$ cat config.mk
export PLATFORM = ihp-sg13g2
export DESIGN_NAME = vending_machine_param
export DESIGN_NICKNAME = d
export VERILOG_FILES = /design/src/rtl/vending_machine_param.sv
export SDC_FILE = /design/constraint.sdc
export NUM_CORES = 1
export LEC_CHECK = 0
export ABC_AREA = 1
export BUFFER_PORTS_ARGS = -buffer_cell sg13g2_buf_4
export CAP_MARGIN = 20
export CORE_MARGIN = 17
export CORE_UTILIZATION = 25
export CTS_CLUSTER_DIAMETER = 120
export CTS_CLUSTER_SIZE = 7
export DETAILED_ROUTE_END_ITERATION = 16
export PLACE_DENSITY_LB_ADDON = 0.1
export SKIP_LAST_GASP = 1
export SLEW_MARGIN = 10
export SYNTH_ARGS = -nofsm -noshare
export SYNTH_HDL_FRONTEND = slang
export SYNTH_SLANG_ARGS = --single-unit
$ cat constraint.sdc
create_clock -name clk -period 3.1 [get_ports clk]
set_input_delay 0.31 -clock clk [delete_from_list [all_inputs] [get_ports clk]]
set_output_delay 0.31 -clock clk [all_outputs]
set_load 0.05 [all_outputs]
$ cat src/rtl/vending_machine_param.sv
// vending_machine_param: coin-accumulating vending FSM with a product pulse and
// a serial change/refund stream gated by a dispenser-ready handshake.
module vending_machine_param #(
    parameter int CREDIT_W    = 8,
    parameter int PRICE       = 15,
    parameter int COIN1_VAL   = 5,
    parameter int COIN2_VAL   = 10,
    parameter int COIN3_VAL   = 25,
    parameter int CHANGE_UNIT = 5
) (
    input  logic                clk,
    input  logic                rst,
    input  logic [1:0]          coin,
    input  logic                cancel,
    input  logic                chg_ready,
    output logic                prod,
    output logic                change,
    output logic                coin_reject,
    output logic [CREDIT_W-1:0] credit,
    output logic                busy
);
    if (PRICE % CHANGE_UNIT != 0 || COIN1_VAL % CHANGE_UNIT != 0 ||
        COIN2_VAL % CHANGE_UNIT != 0 || COIN3_VAL % CHANGE_UNIT != 0 ||
        PRICE - 1 + COIN3_VAL >= 2 ** CREDIT_W) begin : g_param_err
        $error("vending_machine_param: illegal parameter combination");
    end

    localparam logic [CREDIT_W-1:0] PRICE_C = CREDIT_W'(PRICE);
    localparam logic [CREDIT_W-1:0] UNIT_C  = CREDIT_W'(CHANGE_UNIT);
    localparam logic [CREDIT_W-1:0] C1_C    = CREDIT_W'(COIN1_VAL);
    localparam logic [CREDIT_W-1:0] C2_C    = CREDIT_W'(COIN2_VAL);
    localparam logic [CREDIT_W-1:0] C3_C    = CREDIT_W'(COIN3_VAL);

    typedef enum logic [1:0] {IDLE, COLLECT, VEND, CHANGE} state_t;

    state_t              state_q, state_d;
    logic [CREDIT_W-1:0] credit_q, credit_d, coin_val, nc;
    logic                prod_q, prod_d, change_q, change_d;
    logic                reject_q, reject_d, busy_q, busy_d;

    always_ff @(posedge clk or negedge rst) begin
        if (!rst) begin
            state_q  <= IDLE;
            credit_q <= '0;
            prod_q   <= 1'b0;
            change_q <= 1'b0;
            reject_q <= 1'b0;
            busy_q   <= 1'b0;
        end else begin
            state_q  <= state_d;
            credit_q <= credit_d;
            prod_q   <= prod_d;
            change_q <= change_d;
            reject_q <= reject_d;
            busy_q   <= busy_d;
        end
    end

    always_comb begin
        state_d  = state_q;
        credit_d = credit_q;
        change_d = 1'b0;
        reject_d = 1'b0;
        coin_val = coin == 2'b01 ? C1_C : coin == 2'b10 ? C2_C : coin == 2'b11 ? C3_C : '0;
        nc       = credit_q + coin_val;
        case (state_q)
            IDLE, COLLECT: begin
                if (cancel && state_q == COLLECT) begin
                    state_d  = CHANGE;
                    reject_d = coin != 2'b00;
                end else if (coin != 2'b00) begin
                    state_d  = nc >= PRICE_C ? VEND : COLLECT;
                    credit_d = nc >= PRICE_C ? nc - PRICE_C : nc;
                end
            end
            VEND: begin
                reject_d = coin != 2'b00;
                state_d  = credit_q != '0 ? CHANGE : IDLE;
            end
            CHANGE: begin
                reject_d = coin != 2'b00;
                // stay one extra cycle after the last pulse so busy covers it
                if (credit_q == '0) begin
                    state_d = IDLE;
                end else if (chg_ready) begin
                    credit_d = credit_q - UNIT_C;
                    change_d = 1'b1;
                end
            end
            default: state_d = IDLE;
        endcase
        prod_d = state_d == VEND;
        busy_d = state_d == VEND || state_d == CHANGE;
    end

    assign prod        = prod_q;
    assign change      = change_q;
    assign coin_reject = reject_q;
    assign credit      = credit_q;
    assign busy        = busy_q;
endmodule

==> metrics.md, run 1 <==
| Metric | Value |
|---|---|
| Final period utilization | 51.08% |
| Synth Cell Area | 0.001798 sq mm |
| # nets final | 175 |
| Fillers | 474 |
| Total Routing Usage GR | 3.568% |
| CTS Buffer Depth | 2 |
| Pwr Density | 388.9 mW/mm^2 |
| Fmax achieved | 0.6315 GHz |
| Slew HR | 92.05% |
| TritonCTS clock tree | done |
| Synthesis-stage register bit count | 13 |
| Sw Pwr | 0.0003333 W |
| Syn Inst Count | 145 |
| Most used cell, CP | nand2_2 |
| Placement Rows | 21 |
| R2r startpoint | credit[0] |
| First-pass GRT wire length | 5601 microns |
| Die width | 118.8 microns |
| Warnings from Yosys | 1 |
| Root Buffer | buf_4 |
| Iteration-0 DRC count of the detailed router | 26 |
| Sink Count | 13 |
| Post-synthesis compound-gate area fraction | 13.01% |
| Post_cts resized | 0 |
| Cell area after layout | 0.002108 sq mm |
| Initial Utilization | 26.81% |
| Finish-stage setup viols | 0 |
| RSZ-0062 raised after global routing | no |
| Finished Layout Cells | 168 |
| Critical Path Start Type | flop |
| CTS Buf Count | 3 |
| Max IR drop VDD | 2.345 mV |
| ANT nets after route | 0 |
| DIE AREA | 0.01411 sq mm |
| # placed instances | 164 |
| Syn nets | 151 |
| Post CTS Setup Buffer Count | 0 |
| Final min period | 1583 ps |
| Multi-input gate area | 0.001025 sq mm |
| Share of post-route cells with drive strength above 1 | 22.62% |
| Crit path kind | flop to flop |
| # diodes | 0 |
| Cell-internal power | 0.0004863 W |
| Crit. path cell count | 16 |
| Antenna violations before repair | 0 |
| GPL Wtd Cong | 0.4758 |
| Leakage Power | 292.7 nW |
| Critical path arrival | 1640 ps |
| Vias | 929 |
| Worst Tran Pin Value | 199.4 ps |
| Crit-path slowest cell | dfrbpq_1 |
| CP delay by family, top | simple AND/OR/NAND/NOR gates |
| Top post-synthesis cells by count | inv_1, nor2_1, nand2_1, dfrbpq_1, a21oi_1 |
| CP Capture Type | flop |
| Post-DP HPWL | 2842 microns |
| Post-synthesis xor/xnor area fraction | 9.688% |
| R2R cell count | 16 |
| Top-area cell type share of the netlist area | 35.42% |
| Final Hold Fails | 0 |
| Worst R2R Setup Slack | 1520 ps |
| Critical Path Start | credit[0] |
| Area delta synth->final | 17.26% |
| Reg2Reg Capture Point | credit[0] |
| CP peak stage delay | 280 ps |
| Port bufs | 17 |
| Worst-path maximum fanout | 7 |
| Die H | 118.8 microns |
| Logic gate share of total power | 51.9% |
| Multiplexer share of the synthesized area | 0% |
| Flop pwr share | 38.9% |
| H-tree levels | 1 |
| CP bufs+invs | 0 |
| Tap cells | 0 |
| WP data required | 3160 ps |
| Clock transition at path regs | 50 ps |
| Num ports | 18 |
| DR DRC count | 0 |
| Pin count of the biggest net entering global routing | 9 |
| Top post-synthesis cells by area | dfrbpq_1, xnor2_1, nor2_1, nand2_1, inv_1 |
| Core Region | 0.006706 sq mm |
| Status | finished clean |
| Power Total | 0.0008199 W |
| Clock power share | 9.2% |
| Routed wire length | 3467 microns |
| Hold buffers post-CTS | 0 |
| Crit path capture | credit[0] |
| Worst Hold Class | input port to flop |
| Sum Neg Setup Slack | 0 ps |
| Vias per inst | 5.530 |
| Reg area | 636.9 sq um |
| Most used flip-flop cell after synthesis | dfrbpq_1 |
| Sw frac | 40.65% |
| Avg Synthesized Cell Area | 12.40 sq um |
| Vias in the first global route | 951 |
| Placed instance area | 0.002059 sq mm |
| Yosys top cell by area | dfrbpq_1 |
| Simple-gate area share of the yosys netlist | 34.31% |
| MaxCap Viol Count | 0 |
| Worst Clk Skew | 3.640 ps |
| Remaining global-route overflow | 0 |
| Largest family of logic cells by synthesized area | simple AND/OR/NAND/NOR gates |
| Fin util | 31.44% |
| Synth cell types | 21 |
| Sequential area share after synthesis | 35.42% |
| Most common cell in the netlist | inv_1 |
| DRT Pass-1 Iters | 3 |
| Pins Over Slew Limit | 0 |
| Max-fanout violation count | 0 |
| Skew-Pair Late Insertion Delay | 180 ps |
| WL/cell | 20.64 microns |
| Critical path cell sequence | nor2_1 -> nor3_2 -> nand2_1 -> nand2_2 -> nand2_2 -> nand2_2 -> nand2_2 -> nand2_2 -> nand2_2 -> nand2_1 -> nand2_2 -> nor2_2 -> nand2_2 -> nand2_1 -> nand3_1 -> a21oi_1 |
[cell usage in the layout, fill, tap and decap left out, drive strengths merged]
cell / instances
a21oi: 12
nor3: 4
nand3: 10
nand2: 26
and2: 2
xor2: 2
nor2b: 3
nand4: 1
nand2b: 1
xnor2: 10
inv: 24
a22oi: 4
o21ai: 9
dfrbpq: 13
nor2: 24
buf: 23
[stage by stage]
stage / hold slack [ps] / setup slack (ps)
final: 296.7 / 1517
after global routing: 287.8 / 1314
after CTS: 293.7 / 1507
after detailed placement: 361.6 / 1383
after global placement: 362.5 / 1406
after floorplan: 343.7 / 1542
[metal layers]
metal	vias up	wire length, microns	part of all wire [%]	track usage, %
Metal2	410	1812	52	8.498
Metal4	0	5	0.14	0
Metal1	517	-	-	-
Metal5	-	0	0	0
Metal3	2	1649	48	6.046
[kinds of logic after synthesis]
logic type             Yosys count
AND/OR/NAND/NOR                 71
buffers and inverters           24
flip-flops                      13
AO/OA/AOI/OAI                   25
XOR/XNOR                        12
[worst min-delay path: stages]
cell and delay, ps:
buf_4 60, nand3_1 50, inv_1 30
[power groups by stage]
stage	Clock [W]	Combinational, W	Sequential (W)
6_report	0.0000755	0.000425	0.000319
5_1_grt	0.0000838	0.000467	0.000328
4_1_cts	0.0000764	0.000429	0.000322
3_5_place_dp	0	0.000427	0.000325
3_3_place_gp	0	0.000431	0.000325
2_1_floorplan	0	0.000255	0.000386
[registers in the layout, summed over array words and instances (netlist names)]
register	count
busy	1
change	1
coin_reject	1
credit	8
prod	1
state_q	1
[worst min-delay path by stage]
stage                     startpoint     endpoint  slack, ps  depth (start not counted)
after global routing       chg_ready       change        290                          3
after floorplan           state_q[0]  coin_reject        340                          2
after global placement     credit[1]    credit[1]        360                          2
final                      chg_ready       change        300                          3
after detailed placement        busy         busy        360                          1
after CTS                  chg_ready       change        290                          3
[area by class of cell]
| cell class | count | area share (%) |
|---|---|---|
| multi-input cells | 108 | 48.62 |
| flip-flops and latches | 13 | 30.21 |
| repair buffers | 20 | 12.74 |
| inverters | 23 | 6.110 |
| clock buffers | 3 | 2.065 |
| clock inverters | 1 | 0.2582 |
(Power assumes the default switching activity.)
==> run 2: changes to the inputs <==
--- a/config.mk
+++ b/config.mk
@@ -5,7 +5,7 @@
 export SDC_FILE = /design/constraint.sdc
 export NUM_CORES = 1
 export LEC_CHECK = 0
-export ABC_AREA = 1
+export ABC_AREA = 0
 export BUFFER_PORTS_ARGS = -buffer_cell sg13g2_buf_4
 export CAP_MARGIN = 20
 export CORE_MARGIN = 17
==> constraint.sdc (replaced) <==
create_clock -name clk -period 1.3 [get_ports clk]
set_input_delay 0.13 -clock clk [delete_from_list [all_inputs] [get_ports clk]]
set_output_delay 0.13 -clock clk [all_outputs]
set_load 0.05 [all_outputs]
==> run 2 against run 1 <==
Effect of this change:
- the flow now finishes with violations (negative setup slack)
- hold slack lost 140 ps
- register-to-register slack lost 1600 ps
- power grew to 3.8 times the previous value
- flip-flop and latch count is the same
- via count grew 98%
- largest power group unchanged
- highest routed layer unchanged
==> metrics.md, run 2 <==
| Metric | Value |
|---|---|
| Pins Over Slew Limit | 0 (unchanged) |
| Vias in the first global route | 1854 (+95%) |
| Power Total | 0.003088 W (+280%) |
| Crit-path slowest cell | dfrbpq_2 |
| Remaining global-route overflow | 0 (unchanged) |
| Top post-synthesis cells by area | dfrbpq_1, o21ai_1, nor2_1, a21oi_1, a22oi_1 |
| Synth cell types | 27 (+29%) |
| Total Routing Usage GR | 5.330% (+1.8 points) |
| # placed instances | 304 (+85%) |
| Sum Neg Setup Slack | -1014 ps (-1014 ps) |
| Final min period | 1415 ps (-168.4 ps) |
| CTS Buf Count | 3 (unchanged) |
| WL/cell | 21.91 microns (+6.2%) |
| Core Region | 0.009907 sq mm (+48%) |
| CP bufs+invs | 3 (+3) |
| Sink Count | 13 (unchanged) |
| H-tree levels | 1 (unchanged) |
| Finished Layout Cells | 320 (+90%) |
| RSZ-0062 raised after global routing | yes |
| Final Hold Fails | 0 (unchanged) |
| Placement Rows | 26 (+24%) |
| Num ports | 18 (unchanged) |
| Die width | 135.6 microns (+14%) |
| Status | finished with violations |
| Clock transition at path regs | 50 ps (about the same) |
| Avg Synthesized Cell Area | 12.16 sq um (-1.9%) |
| TritonCTS clock tree | done |
| Worst Hold Class | input port to asynchronous set/reset pin |
| CTS Buffer Depth | 2 (unchanged) |
| Leakage Power | 405.5 nW (+39%) |
| Syn Inst Count | 212 (+46%) |
| Finish-stage setup viols | 11 (+11) |
| Die H | 135.6 microns (+14%) |
| Worst-path maximum fanout | 6 (-1) |
| Critical path cell sequence | buf_1 -> and2_1 -> mux2_1 -> a221oi_1 -> buf_2 -> and2_1 -> buf_1 -> o21ai_1 -> nand3b_1 -> nand3_1 |
| Commonest cells after routing, fill and taps aside | buf_1, o21ai_1, buf_4 |
| Synth Cell Area | 0.002578 sq mm (+43%) |
| Commonest non-fill, non-tap cell in the layout | buf_1 |
| Area delta synth->final | 37.30% |
| # nets final | 327 (+87%) |
| CP delay by family, top | simple AND/OR/NAND/NOR gates |
| Crit path kind | flop to flop |
| Vias | 1844 (+98%) |
| Final worst slack | -115.1 ps (-1632 ps) |
| Most used flip-flop cell after synthesis | dfrbpq_1 |
| Vias per inst | 5.763 (+4.2%) |
| DRT Pass-1 Iters | 4 (+1) |
| Sequential area share after synthesis | 24.70% (-11 points) |
| Placed instance area | 0.003342 sq mm (+62%) |
| GPL Wtd Cong | 0.4355 (-8.5%) |
| Warnings from Yosys | 1 (unchanged) |
| Pin count of the biggest net entering global routing | 9 (unchanged) |
| Root Buffer | buf_4 |
| Skew-Pair Late Insertion Delay | 180 ps (about the same) |
| DIE AREA | 0.01838 sq mm (+30%) |
| Worst Clk Skew | 5.877 ps (+2.236 ps) |
| Failing checks | negative setup slack |
| Top-area cell type share of the netlist area | 24.70% (-11 points) |
| WP data required | 1350 ps (-1810 ps) |
| Routed wire length | 7010 microns (+100%) |
| Most common cell in the netlist | o21ai_1 |
| Max IR drop VDD | 10.65 mV (+350%) |
| Port bufs | 17 (unchanged) |
| Critical Path Start Type | flop |
| Max reg flops | 8 (unchanged) |
| CP Capture Type | flop |
| Post-DP HPWL | 5779 microns (+100%) |
| Share of post-route cells with drive strength above 1 | 15.63% (-7.0 points) |
| Syn nets | 218 (+44%) |
| Final period utilization | 108.9% (+58 points) |
| MaxCap Viol Count | 0 (unchanged) |
| Fillers | 707 (+49%) |
| Antenna violations before repair | 0 (unchanged) |
| Top post-synthesis cells by count | o21ai_1, nor2_1, a21oi_1, nand2_1, dfrbpq_1 |
| CP peak stage delay | 220 ps (-60 ps) |
| Yosys top cell by area | dfrbpq_1 |
| # diodes | 0 (unchanged) |
| Fmax achieved | 0.7067 GHz (+12%) |
| Initial Utilization | 26.03% (-0.79 points) |
| First-pass GRT wire length | 11300 microns (+100%) |
| Critical path arrival | 1470 ps (-170 ps) |
| Iteration-0 DRC count of the detailed router | 96 (+270%) |
| Max-fanout violation count | 0 (unchanged) |
| Cell area after layout | 0.003540 sq mm (+68%) |
| DR DRC count | 0 (unchanged) |
| Tap cells | 0 (unchanged) |
| Pwr Density | 872.3 mW/mm^2 (+120%) |
| Worst Tran Pin Value | 241.0 ps (+41.55 ps) |
| Synthesis-stage register bit count | 13 (unchanged) |
| Slew HR | 90.39% (-1.7 points) |
| ANT nets after route | 0 (unchanged) |
-- run 2: layout make-up --
| type | instances | area (sq um) | share of cell area, % |
|---|---|---|---|
| clock buffers | 3 | 43.55 | 1.230 |
| clock inverters | 1 | 5.443 | 0.1538 |
| inverters | 8 | 43.55 | 1.230 |
| multi-input cells | 173 | 1745 | 49.31 |
| flip-flops and latches | 13 | 647.7 | 18.30 |
| repair buffers | 122 | 1054 | 29.78 |
-- run 2: worst reg2reg max path, stage delays in order (launching register included) --
cell and delay [ps]:
dfrbpq_2 220, buf_1 80, and2_1 80, mux2_1 110
a221oi_1 210, buf_2 150, and2_1 110, buf_1 80
o21ai_1 90, nand3b_1 120, nand3_1 40
-- run 2: worst paths after layout --
kind                            slack, ps  cells after the start   endpoint  startpoint
max in group asynchronous             840                      2     change         rst
worst min register to register        440                      3     change  state_q[0]
worst max register to register       -120                     10  credit[5]   credit[2]
min in group clk                      240                      4     change   chg_ready
worst min-delay path                  160                      1  credit[5]         rst
worst max-delay path                 -120                     10  credit[5]   credit[2]
-- run 2: cells by family (layout without fill, tap and decap cells) --
group	after synthesis	after routing	share of synthesized area, %
AO/OA/AOI/OAI	65	65	26.10
flip-flops	13	13	24.70
XOR/XNOR	5	5	2.815
buffers and inverters	26	134	9.009
multiplexers	3	3	2.112
AND/OR/NAND/NOR	100	100	35.26
-- run 2: stage by stage --
stage                     worst slack [ps]  hold WS, ps  util [%]
after global placement              -181.8        335.3     33.74
after detailed placement            -174.2        337.0     33.74
final                               -115.1        157.4     35.73
after global routing                -271.7        151.8     35.73
after CTS                           -121.1        154.8     34.93
after floorplan                     -149.8        227.0         -
-- run 2: metal layers --
layer / vias up / track usage [%] / routed length [microns]
Metal2: 819 / 14.52 / 4063
Metal1: 985 / - / -
Metal3: 40 / 7.535 / 2786
Metal4: 0 / 0.1023 / 161
Metal5: - / 0 / 0
-- run 2: report_power, final --
part | internal, W | total (W) | switching, W
clock | 0.0000875 | 0.000173 | 0.0000852
sequential | 0.000730 | 0.000856 | 0.000126
combinational | 0.000898 | 0.00206 | 0.00116
-- run 2: timing repair --
action | in CTS | in global routing
setup buffers | 7 | 6
setup endpoints to repair | 11 | 11
pin swaps | 12 | 13
resized for setup | 7 | 9
hold buffers | 0 | 0
==> run 3: changes to the inputs <==
--- a/config.mk
+++ b/config.mk
@@ -6,13 +6,13 @@
 export NUM_CORES = 1
 export LEC_CHECK = 0
 export ABC_AREA = 0
-export BUFFER_PORTS_ARGS = -buffer_cell sg13g2_buf_4
 export CAP_MARGIN = 20
 export CORE_MARGIN = 17
 export CORE_UTILIZATION = 25
 export CTS_CLUSTER_DIAMETER = 120
 export CTS_CLUSTER_SIZE = 7
 export DETAILED_ROUTE_END_ITERATION = 16
+export DONT_BUFFER_PORTS = 1
 export PLACE_DENSITY_LB_ADDON = 0.1
 export SKIP_LAST_GASP = 1
 export SLEW_MARGIN = 10
==> run 3 against run 2 <==
Effect of this change:
- the flow still finishes with violations (negative setup slack)
- maximum frequency shrank 4.0%
- hold slack got worse by 120 ps
- die area did not move
- global-route usage rose by 0.16 points
- power up 3.7%
- non-clock buffer count down 20
- final cell count decreased by 6.3%
- largest power group unchanged
==> metrics.md, run 3 (same netlist as run 2, synthesis figures left out) <==
| Metric | Value |
|---|---|
| Cell area after layout | 0.003393 sq mm (-4.2%) |
| Final period utilization | 113.4% (+4.5 points) |
| First-pass GRT wire length | 11530 microns (+2.1%) |
| CTS Buf Count | 3 (unchanged) |
| CP peak stage delay | 210 ps (about the same) |
| ANT nets after route | 0 (unchanged) |
| MaxCap Viol Count | 0 (unchanged) |
| Area delta synth->final | 31.60% |
| Hold buffers post-CTS | 0 (unchanged) |
| Clock transition at path regs | 60 ps (about the same) |
| Max IR drop VDD | 5.781 mV (-46%) |
| Port bufs | 0 (-17) |
| Num ports | 18 (unchanged) |
| Commonest non-fill, non-tap cell in the layout | buf_1 |
| DR DRC count | 0 (unchanged) |
| WP data required | 1350 ps (about the same) |
| Max-fanout violation count | 0 (unchanged) |
| Worst Hold Class | input port to asynchronous set/reset pin |
| # nets final | 307 (-6.1%) |
| Crit path kind | flop to flop |
| Skew-Pair Late Insertion Delay | 180 ps (about the same) |
| Tap cells | 0 (unchanged) |
| Remaining global-route overflow | 0 (unchanged) |
| Vias per inst | 6.107 (+6.0%) |
| Max Used Layer | Metal4 |
| Share of post-route cells with drive strength above 1 | 14.33% (-1.3 points) |
| Vias in the first global route | 1733 (-6.5%) |
| CP bufs+invs | 2 (-1) |
| Crit-path slowest cell | dfrbpq_2 |
| Max reg flops | 8 (unchanged) |
| Finish-stage setup viols | 11 (unchanged) |
| Critical path cell sequence | buf_2 -> nand4_1 -> and2_1 -> a21o_1 -> a221oi_1 -> buf_2 -> and3_1 -> nand2b_1 -> a22oi_1 |
| Fmax achieved | 0.6786 GHz (-4.0%) |
| Vias | 1832 (-0.65%) |
| Metal2 wire length | 4389 microns (+8.0%) |
| Most used cell, CP | buf_2 |
| Status | finished with violations |
| Worst Clk Skew | 9.453 ps (+3.576 ps) |
| Iteration-0 DRC count of the detailed router | 125 (+30%) |
| Total Routing Usage GR | 5.486% (+0.16 points) |
| Worst-path maximum fanout | 4 (-2) |
| CTS Buffer Depth | 2 (unchanged) |
| Die width | 135.6 microns (unchanged) |
| Critical Path Start Type | flop |
| RSZ-0062 raised after global routing | yes |
| Final worst slack | -173.6 ps (-58.51 ps) |
| Sink Count | 13 (unchanged) |
| Leakage Power | 414.4 nW (+2.2%) |
| Pin count of the biggest net entering global routing | 22 (+13) |
| Antenna violations before repair | 0 (unchanged) |
| Die H | 135.6 microns (unchanged) |
| Final Hold Fails | 0 (unchanged) |
| Worst R2R Setup Slack | -170 ps (-60 ps) |
| Commonest cells after routing, fill and taps aside | buf_1, o21ai_1, nor2_1 |
| Post-DP HPWL | 5811 microns (+0.57%) |
| Pwr Density | 943.8 mW/mm^2 (+8.2%) |
| Reg area | 647.7 sq um (unchanged) |
| Metal3 routed WL | 2763 microns (-0.83%) |
| DRT Pass-1 Iters | 4 (unchanged) |
| Multi-input gate area | 0.001773 sq mm (+1.6%) |
| Final min period | 1474 ps (+58.51 ps) |
| Failing checks | negative setup slack |
| Power Total | 0.003202 W (+3.7%) |
| CP delay by family, top | simple AND/OR/NAND/NOR gates |
| CP Capture Type | flop |
| Worst Tran Pin Value | 315.5 ps (+74.51 ps) |
| H-tree levels | 1 (unchanged) |
| Placement Rows | 26 (unchanged) |
| Fillers | 698 (-1.3%) |
| DIE AREA | 0.01838 sq mm (unchanged) |
| Initial Utilization | 26.03% (unchanged) |
| Routed wire length | 7363 microns (+5.0%) |
| Root Buffer | buf_4 |
| Core Region | 0.009907 sq mm (unchanged) |
| TritonCTS clock tree | done |
| Placed instance area | 0.003081 sq mm (-7.8%) |
| Critical path arrival | 1520 ps (+50 ps) |
| WL/cell | 24.54 microns (+12%) |
| GPL Wtd Cong | 0.4601 (+5.6%) |
| Slew HR | 87.42% (-3.0 points) |
| Metal4 wire length | 210 microns (+30%) |
| Pins Over Slew Limit | 0 (unchanged) |
| # diodes | 0 (unchanged) |
run 3: timing repair:
item	in CTS	in global routing
gates resized for setup	9	10
pin swaps	9	16
setup endpoints to repair	11	11
setup buffers	6	9
run 3: final cells by class:
type / count / area share [%]
multi-input combinational: 173 / 52.25
sequential: 13 / 19.09
clock buffer: 3 / 1.283
clock inverter: 1 / 0.1604
inverter: 8 / 1.337
timing repair buffer: 102 / 25.88
run 3: worst register-to-register path, stage by stage, from the launching register on:
cell,delay [ps]
dfrbpq_2,210
buf_2,90
nand4_1,110
and2_1,120
a21o_1,130
a221oi_1,210
buf_2,150
and3_1,150
nand2b_1,90
a22oi_1,80
run 3: layer usage:
| layer | up-vias | track usage (%) |
|---|---|---|
| Metal3 | 43 | 7.181 |
| Metal2 | 837 | 15.80 |
| Metal5 | - | 0 |
| Metal1 | 952 | - |
| Metal4 | 0 | 0 |
run 3: final timing paths:
check                              end       from  cells past startpoint
setup / recovery            state_q[0]  credit[1]                      9
hold / removal               credit[4]        rst                      0
setup reg to reg            state_q[0]  credit[1]                      9
hold reg to reg                   busy       busy                      1
max in group asynchronous  coin_reject        rst                      0
min in group clk             credit[1]    coin[0]                      2
run 3: stage by stage:
stage / hold slack, ps / instances / utilization [%] / TNS (ps) / setup WS (ps)
floorplan: 227.0 / 212 / - / -1084 / -149.8
global placement: 235.2 / 281 / 31.10 / -1337 / -199.4
detailed placement: 234.1 / 281 / 31.10 / -1261 / -218.8
CTS: 34.62 / 291 / 32.71 / -1429 / -165.3
global route: 27.46 / 300 / 34.25 / -2694 / -288.8
finish: 38.45 / 300 / 34.25 / -1422 / -173.6
run 3: power by group:
| part | internal [W] | switching, W | total, W |
|---|---|---|---|
| Sequential | 0.000729 | 0.000123 | 0.000852 |
| Combinational | 0.000961 | 0.00120 | 0.00216 |
| Clock | 0.0000879 | 0.0000996 | 0.000188 |
| Total | 0.00178 | 0.00142 | 0.00320 |
